<file path="src/rtl/uart_pkg.sv">
// Shared UART constants and baud generator defaults.
// Pure declarations: no timing, no flow control.
package uart_pkg;
    localparam int UART_DATA_BITS      = 8;
    localparam int UART_STOP_BITS      = 1;
    localparam int BAUD_OSR_DEFAULT    = 16;
    localparam int BAUD_DIV_W_DEFAULT  = 16;
    localparam int BAUD_FRAC_W_DEFAULT = 4;
    localparam int BAUD_DIV_MIN        = 2;
endpackage

</file>
<file path="src/rtl/baud_frac_acc.sv">
// Fractional divisor accumulator: carry is the overflow of acc + div_frac for the current interval.
// Carry is combinational from the registered acc; acc advances one cycle after step; no backpressure.
module baud_frac_acc
    import uart_pkg::*;
#(
    parameter int FRAC_W = BAUD_FRAC_W_DEFAULT
) (
    input  logic              clk_i,
    input  logic              reset_ni,
    input  logic              clear,
    input  logic              step,
    input  logic [FRAC_W-1:0] div_frac,
    output logic              carry
);

    logic [FRAC_W-1:0] acc_q;
    logic [FRAC_W:0]   sum;

    assign sum   = {1'b0, acc_q} + {1'b0, div_frac};
    assign carry = sum[FRAC_W];

    always_ff @(posedge clk_i or negedge reset_ni) begin
        if (!reset_ni) begin
            acc_q <= '0;
        end else if (clear) begin
            acc_q <= '0;
        end else if (step) begin
            acc_q <= sum[FRAC_W-1:0];
        end
    end

endmodule

</file>
<file path="src/rtl/baud_gen_frac.sv">
// Fractional baud generator: oversample tick every div_int(+carry) clocks, with bit-centre/bit-end pulses.
// All outputs registered (one cycle after the deciding edge); free-running, no backpressure.
module baud_gen_frac
    import uart_pkg::*;
#(
    parameter int OSR    = BAUD_OSR_DEFAULT,
    parameter int DIV_W  = BAUD_DIV_W_DEFAULT,
    parameter int FRAC_W = BAUD_FRAC_W_DEFAULT
) (
    input  logic                    clk_i,
    input  logic                    reset_ni,
    input  logic                    en_i,
    input  logic                    sync_i,
    input  logic [DIV_W-1:0]        div_int_i,
    input  logic [FRAC_W-1:0]       div_frac_i,
    output logic                    osr_tick_o,
    output logic                    mid_tick_o,
    output logic                    baud_tick_o,
    output logic [$clog2(OSR)-1:0]  osr_cnt_o,
    output logic                    cfg_err_o
);

    localparam int OSR_W = $clog2(OSR);
    localparam logic [OSR_W-1:0] MID_IDX = OSR_W'(OSR / 2 - 1);
    localparam logic [OSR_W-1:0] END_IDX = OSR_W'(OSR - 1);

    logic [DIV_W-1:0]  div_int_q;
    logic [FRAC_W-1:0] div_frac_q;
    logic [DIV_W:0]    cyc_cnt_q;
    logic [DIV_W:0]    period;
    logic [OSR_W-1:0]  osr_cnt_q;
    logic              cfg_err_q;
    logic              osr_tick_q;
    logic              mid_tick_q;
    logic              baud_tick_q;
    logic              carry;
    logic              div_chg;
    logic              hold;
    logic              restart;
    logic              hit;
    logic              fire;

    // The counter is one bit wider than the divisor so a full 2^DIV_W period fits.
    always_comb begin
        hold    = !en_i || cfg_err_q;
        div_chg = {div_int_i, div_frac_i} != {div_int_q, div_frac_q};
        restart = div_chg || sync_i;
        period  = {1'b0, div_int_q} + {{DIV_W{1'b0}}, carry};
        hit     = (cyc_cnt_q + (DIV_W+1)'(1)) == period;
        fire    = !hold && !restart && hit;
    end

    baud_frac_acc #(
        .FRAC_W   (FRAC_W)
    ) u_frac_acc (
        .clk_i    (clk_i),
        .reset_ni (reset_ni),
        .clear    (hold || restart),
        .step     (fire),
        .div_frac (div_frac_q),
        .carry    (carry)
    );

    always_ff @(posedge clk_i or negedge reset_ni) begin
        if (!reset_ni) begin
            div_int_q   <= '0;
            div_frac_q  <= '0;
            cfg_err_q   <= 1'b0;
            cyc_cnt_q   <= '0;
            osr_cnt_q   <= '0;
            osr_tick_q  <= 1'b0;
            mid_tick_q  <= 1'b0;
            baud_tick_q <= 1'b0;
        end else begin
            div_int_q   <= div_int_i;
            div_frac_q  <= div_frac_i;
            cfg_err_q   <= div_int_i < DIV_W'(BAUD_DIV_MIN);
            osr_tick_q  <= fire;
            mid_tick_q  <= fire && (osr_cnt_q == MID_IDX);
            baud_tick_q <= fire && (osr_cnt_q == END_IDX);

            if (hold || restart || hit) begin
                cyc_cnt_q <= '0;
            end else begin
                cyc_cnt_q <= cyc_cnt_q + (DIV_W+1)'(1);
            end

            // Index advances on the edge after the tick, so it reads pre-increment while the tick is high.
            if (hold || sync_i) begin
                osr_cnt_q <= '0;
            end else if (osr_tick_q) begin
                osr_cnt_q <= osr_cnt_q + OSR_W'(1);
            end
        end
    end

    assign osr_tick_o  = osr_tick_q;
    assign mid_tick_o  = mid_tick_q;
    assign baud_tick_o = baud_tick_q;
    assign osr_cnt_o   = osr_cnt_q;
    assign cfg_err_o   = cfg_err_q;

endmodule

</file>
<file path="config.mk">
export PLATFORM = ihp-sg13g2
export DESIGN_NAME = baud_gen_frac
export DESIGN_NICKNAME = d
export VERILOG_FILES = /design/src/rtl/uart_pkg.sv /design/src/rtl/baud_frac_acc.sv /design/src/rtl/baud_gen_frac.sv
export SDC_FILE = /design/constraint.sdc
export NUM_CORES = 1
export LEC_CHECK = 0
export BUFFER_PORTS_ARGS = -buffer_cell sg13g2_buf_2
export CORE_ASPECT_RATIO = 1.5
export CORE_MARGIN = 20
export CORE_UTILIZATION = 45
export DETAILED_ROUTE_END_ITERATION = 8
export SLEW_MARGIN = 20
export SYNTH_ARGS = -nofsm -noshare
export SYNTH_HDL_FRONTEND = slang
export SYNTH_SLANG_ARGS = --single-unit
</file>
<file path="constraint.sdc">
create_clock -name clk_i -period 2.7 [get_ports clk_i]
set_input_delay 0.135 -clock clk_i [delete_from_list [all_inputs] [get_ports clk_i]]
set_output_delay 0.135 -clock clk_i [all_outputs]
set_load 0.01 [all_outputs]
</file>
==> impl_metrics.yaml, run 1 <==
global_route:
  grt_pass1_wl_mm: 17.1
  grt_usage_pct: 6.68
  grt_overflow: 0
  grt_pass1_vias: 2619
  antenna_found_initial: 0
  grt_max_degree: 9
sta:
  tightest_slew_ns: 0.415
  post-route-period-util_pct: 87.8
  setup-tns-final_ns: 0
  drv_fanout: 0
  setup_viol: 0
  fmax_ghz: 0.422
  finalMaxSlewViolations: 0
  fin_worst_skew_ns: 0.00388
  layout_setup_ws_ns: 0.330
  rsz0062_at_grt: "no"
  finalCriticalPeriod_ns: 2.37
  timing.slew.headroom_pct: 83.4
  hold_viol: 0
worst_setup_path:
  startpoint: "div_frac_q[0]"
  cpMostUsedCell: "buf_1"
  reg2reg_from: "div_frac_q[0]"
  critPathKind: "reg -> reg"
  reg2reg_to: "cyc_cnt_q[2]"
  critPathSlowestCell: "o21ai_1"
  r2r_setup_slack_ns: 0.33
  max_stage_delay_ns: 0.32
  crit_chain: "a21o_1, a221oi_1, o21ai_1, buf_1, buf_1, and4_1, xor2_1, nand2_1, nand3_1, a21oi_2, buf_1, nor2b_1"
  required_ns: 2.82
  reg2regPathDepth: 12
  crit_fanout: 8
  crit_path_start_kind: "register"
  setup.worst_path.end_class: "register"
  arrival_ns: 2.49
cts:
  path_clk_slew_ns: 0.05
  clock_path_buffers: 2
  numCtsBuffers: 9
  cts_tree: "built"
  htree_levels: 3
  cts_setup_buffers: 0
  cts_resized: 0
  worstSkewPairLatency_ns: 0.24
  cts_root_buf: "buf_4"
  clkSinkCount: 49
  hold_buffers: 20
floorplan:
  core_area_sq_um: 11900
  io_pins: 32
  dieArea_sq_um: 23000
  die_h_um: 176
  num_rows: 35
  n_tap_cell: 0
  die_w_um: 131
  initial_core_util_pct: 46.6
place:
  place_congestion: 0.519
  dp_slack_ns: 0.340
  hpwlAfterDp_mm: 8.48
  numPortBuffers: 31
run_status:
  status: "completed"
power_and_ir_drop:
  vdd_drop_max_v: 0.00165
  p_leak_nw: 385
  power_frac_comb_pct: 6.7
  internal-power_mw: 1.16
  power.switching_uw: 222
  seq_power_share_pct: 72.0
  power.density_nw_per_um2: 220
  clockPowerShare_pct: 21.3
  switching_share_pct: 16.0
  power_mw: 1.38
synth:
  synth_area_leader_cell: "dfrbpq_1"
  ys.flop_type: "dfrbpq_1"
  ys_seq_area_share_pct: 43.2
  synthXorXnorAreaFrac_pct: 14.1
  postSynthRegisterBits: 49
  synthMuxAreaShare_pct: 0.653
  synth.area.top_cells: "dfrbpq_1 (43%), xor2_1 (7.3%), xnor2_1 (6.8%), nor4_1 (3.5%), nand3_1 (3.1%)"
  yosysWarnings: 1
  synth_top_area_share_pct: 43.2
  syn_area_sq_um: 5560
  syn_inst: 340
  synth_compound_area_share_pct: 8.78
  synthSimpleGateAreaFrac_pct: 28.8
  syn_avg_cell_area_sq_um: 16.4
  syn_nets: 364
  synth_cell_types: 33
  synth_comb_area_leader: "simple AND/OR/NAND/NOR gates"
  synth_commonest_cells: "dfrbpq_1 (49), xor2_1 (28), xnor2_1 (26)"
  synth.most_common_cell: "dfrbpq_1"
drt:
  vias: 2672
  drt-initial-drc-count: 142
  ant_nets: 0
  wl_per_cell_um: 26.3
  vias_per_cell: 6.50
  drt-total-wl_mm: 10.8
  drc_errors: 0
  first_pass_iters: 4
layout:
  final_util_pct: 52.7
  antenna_cells: 0
  area_growth_pct: 13.2
  multi_input_area_sq_um: 2910
  regArea_sq_um: 2400
  nNetsFinal: 430
  nFillCells: 663
  layout-drive-gt1-share_pct: 11.2
run:
  cap_violations: 0
worst_hold_path:
  hold_class: "in -> async"
[cell type report]
class	instances	share of cell area, %
Clock buffer	9	2.08
Clock inverter	7	0.606
Inverter	19	1.64
Multi-Input combinational cell	262	46.3
Sequential cell	49	38.1
Timing Repair Buffer	65	11.3
[placed cells by master (no fill, tap or decap), drive strengths merged, types with 2 or more instances in the layout]
cell,synthesis,final
or3,6,6
a221oi,6,6
xor2,28,28
mux2,2,2
buf,10,54
and2,15,15
nand3b,3,3
nand2,19,19
dlygate4sd3,0,20
a21o,10,10
nor4,19,19
xnor2,26,26
and3,10,10
a21oi,15,15
nand2b,6,6
nand4,12,12
dfrbpq,49,49
and4,11,11
a22oi,3,3
nor3,9,9
nor2,21,21
nor2b,10,10
o21ai,11,11
nand3,19,19
inv,19,26
[per-layer routing]
| metal | vias up | track usage, % | wire (um) |
|---|---|---|---|
| Metal3 | 74 | 8.24 | 3960 |
| Metal4 | 0 | 0 | 404 |
| Metal2 | 1214 | 20.2 | 6440 |
| Metal5 | - | 0 | 0 |
| Metal1 | 1384 | - | - |
[worst max path at each step]
stage          cells past startpoint                   to  slack, ns
4_1_cts                           12         cyc_cnt_q[2]       0.31
3_3_place_gp                      12  u_frac_acc.acc_q[3]       0.36
5_1_grt                           12         cyc_cnt_q[0]       0.06
2_1_floorplan                     12          baud_tick_o       0.71
3_5_place_dp                      12         cyc_cnt_q[2]       0.34
6_report                          12         cyc_cnt_q[2]       0.33
[cell families (layout without fill, tap and decap cells)]
logic type,after synthesis,count (layout)
xor+xnor,54,54
buf+inv,29,100
simple gates,161,161
mux,2,2
flops,49,49
compound gates,45,45
[state kept, by name, indices dropped and copies added, names as in the netlist]
signal and count:
osr_tick_o 1, cyc_cnt_q 17, cfg_err_o 1, baud_tick_o 1, osr_cnt_o 4, div_int_q 16, u_frac_acc.acc_q 4, mid_tick_o 1
div_frac_q 4
[critical path, delay by kind of cell (launching register included)]
kind / cells / cell delay [ns]
flops: 1 / 0.24
simple gates: 4 / 0.57
xor+xnor: 1 / 0.10
compound gates: 4 / 0.77
buf+inv: 3 / 0.56
[per-stage QoR]
stage	hold WS (ns)	cells	cell area, sq um
CTS	0.0769	411	6290
finish	0.0884	411	6290
detailed placement	0.240	375	5800
floorplan	0.167	340	5560
global route	0.0583	411	6290
global placement	0.237	375	5800
[power groups by stage]
stage                     combinational [mW]  sequential, mW  clock (mW)
after floorplan                       0.0386            1.01           0
after global placement                0.0744            1.01           0
after detailed placement              0.0752            1.01           0
after CTS                             0.0931           0.996       0.305
after global routing                   0.101           0.997       0.336
final                                 0.0932           0.997       0.294
Note: power is estimated with default switching activity, not from simulation.
==> run 2: changes to the inputs <==
PLACE_DENSITY = 0.69   (was default)
==> impl_metrics.yaml, run 2 (synthesized netlist as in run 1, its figures left out) <==
sta:
  drv_fanout: 0
  finalCriticalPeriod_ns: 2.35
  timing.slew.headroom_pct: 81.4
  rsz0062_at_grt: "no"
  timing.hold.ws_ns: 0.0941
  post-route-period-util_pct: 87.1
  tightest_slew_ns: 0.467
  setup_viol: 0
  fmax_ghz: 0.425
  finalMaxSlewViolations: 0
  setup-tns-final_ns: 0
  fin_worst_skew_ns: 0.00962
  layout_setup_ws_ns: 0.348
  hold_viol: 0
drt:
  drc_errors: 0
  drt-initial-drc-count: 152
  wl_per_cell_um: 25.7
  vias: 2676
  wl_metal3_mm: 4.04
  ant_nets: 0
  drt-total-wl_mm: 10.5
  first_pass_iters: 4
  metal2_length_mm: 6.14
  vias_per_cell: 6.51
  top_layer: "Metal4"
  wl_metal4_um: 358
global_route:
  grt_max_degree: 9
  grt_usage_pct: 6.55
  grt_pass1_wl_mm: 16.8
  grt_overflow: 0
  grt_pass1_vias: 2647
  antenna_found_initial: 0
power_and_ir_drop:
  power.switching_uw: 226
  internal-power_mw: 1.16
  power_frac_comb_pct: 6.8
  power.density_nw_per_um2: 221
  vdd_drop_max_v: 0.00151
  clockPowerShare_pct: 21.4
  p_leak_nw: 384
  seq_power_share_pct: 71.8
  switching_share_pct: 16.3
  power_mw: 1.39
cts:
  numCtsBuffers: 9
  hold_buffers: 17
  cts_tree: "built"
  cts_root_buf: "buf_4"
  cts_setup_buffers: 0
  clock_path_buffers: 2
  cts_resized: 0
  clkSinkCount: 49
  htree_levels: 3
  worstSkewPairLatency_ns: 0.24
  path_clk_slew_ns: 0.05
worst_setup_path:
  arrival_ns: 2.45
  crit_chain: "a21o_1, a221oi_1, o21ai_1, buf_2, and4_1, xor2_1, a221oi_1, nor2_1, a21o_1, a21oi_1"
  crit_path_start_kind: "register"
  setup.worst_path.end_class: "register"
  critPathSlowestCell: "a221oi_1"
  max_stage_delay_ns: 0.42
  critPathKind: "reg -> reg"
  required_ns: 2.79
  crit_fanout: 8
layout:
  nNetsFinal: 430
  area_growth_pct: 13.2
  antenna_cells: 0
  regMostFlops: "cyc_cnt_q"
  final_cell_mix: "dfrbpq_1 (49), buf_2 (32), xor2_1 (28), inv_1 (26), xnor2_1 (26)"
  layout-drive-gt1-share_pct: 11.4
  layout_commonest_cell: "dfrbpq_1"
  final_util_pct: 52.7
  final_cells: 411
  largest_registers: "cyc_cnt_q (17), div_int_q (16)"
  nFillCells: 671
  largest_reg_flops: 17
  final_area_sq_um: 6290
place:
  place_inst: 375
  placed_cell_area_sq_um: 5800
  numPortBuffers: 31
  dp_slack_ns: 0.364
  hpwlAfterDp_mm: 8.35
  place_congestion: 0.524
floorplan:
  n_tap_cell: 0
  initial_core_util_pct: 46.6
  dieArea_sq_um: 23000
  core_area_sq_um: 11900
  num_rows: 35
  die_h_um: 176
  io_pins: 32
  die_w_um: 131
worst_hold_path:
  hold_class: "in -> async"
run:
  cap_violations: 0
run_status:
  status: "completed"
-- run 2: cell types whose count changed in the layout (fill, tap and decap cells not counted) --
cell / previous run / this run
buf_1: 14 / 13
buf_2: 31 / 32
-- run 2: worst max-delay path: cells and delay by family (launching register included) --
kind / cells / cell delay (ns)
buf+inv: 1 / 0.22
compound gates: 6 / 1.28
simple gates: 2 / 0.37
flops: 1 / 0.24
xor+xnor: 1 / 0.10
-- run 2: power groups by stage --
| stage | clock network (mW) | logic (mW) | registers [mW] |
|---|---|---|---|
| floorplan | 0 | 0.0386 | 1.01 |
| global placement | 0 | 0.0745 | 1.01 |
| detailed placement | 0 | 0.0757 | 1.01 |
| CTS | 0.304 | 0.0908 | 0.996 |
| global route | 0.331 | 0.103 | 0.997 |
| finish | 0.297 | 0.0941 | 0.997 |
-- run 2: cell type report --
| type | count | area, sq um | share of cell area (%) |
|---|---|---|---|
| Multi-Input combinational cell | 262 | 2910 | 46.2 |
| Sequential cell | 49 | 2400 | 38.1 |
| Timing Repair Buffer | 65 | 711 | 11.3 |
| Clock buffer | 9 | 131 | 2.08 |
| Inverter | 19 | 103 | 1.64 |
| Clock inverter | 7 | 38.1 | 0.605 |
-- run 2: metal layers --
metal | global-route usage, % | vias to the layer above
Metal1 | - | 1381
Metal2 | 18.7 | 1232
Metal3 | 8.73 | 63
Metal4 | 0.207 | 0
Metal5 | 0 | -
-- run 2: final timing paths --
kind	start	to	slack (ns)	cells past startpoint
min in group clk_i	en_i	osr_cnt_o[3]	0.16	3
setup reg to reg	div_frac_q[0]	u_frac_acc.acc_q[1]	0.35	10
hold reg to reg	osr_cnt_o[3]	mid_tick_o	0.29	1
max in group asynchronous	reset_ni	div_int_q[6]	1.82	4
setup / recovery	div_frac_q[0]	u_frac_acc.acc_q[1]	0.35	10
hold / removal	reset_ni	div_frac_q[3]	0.09	1
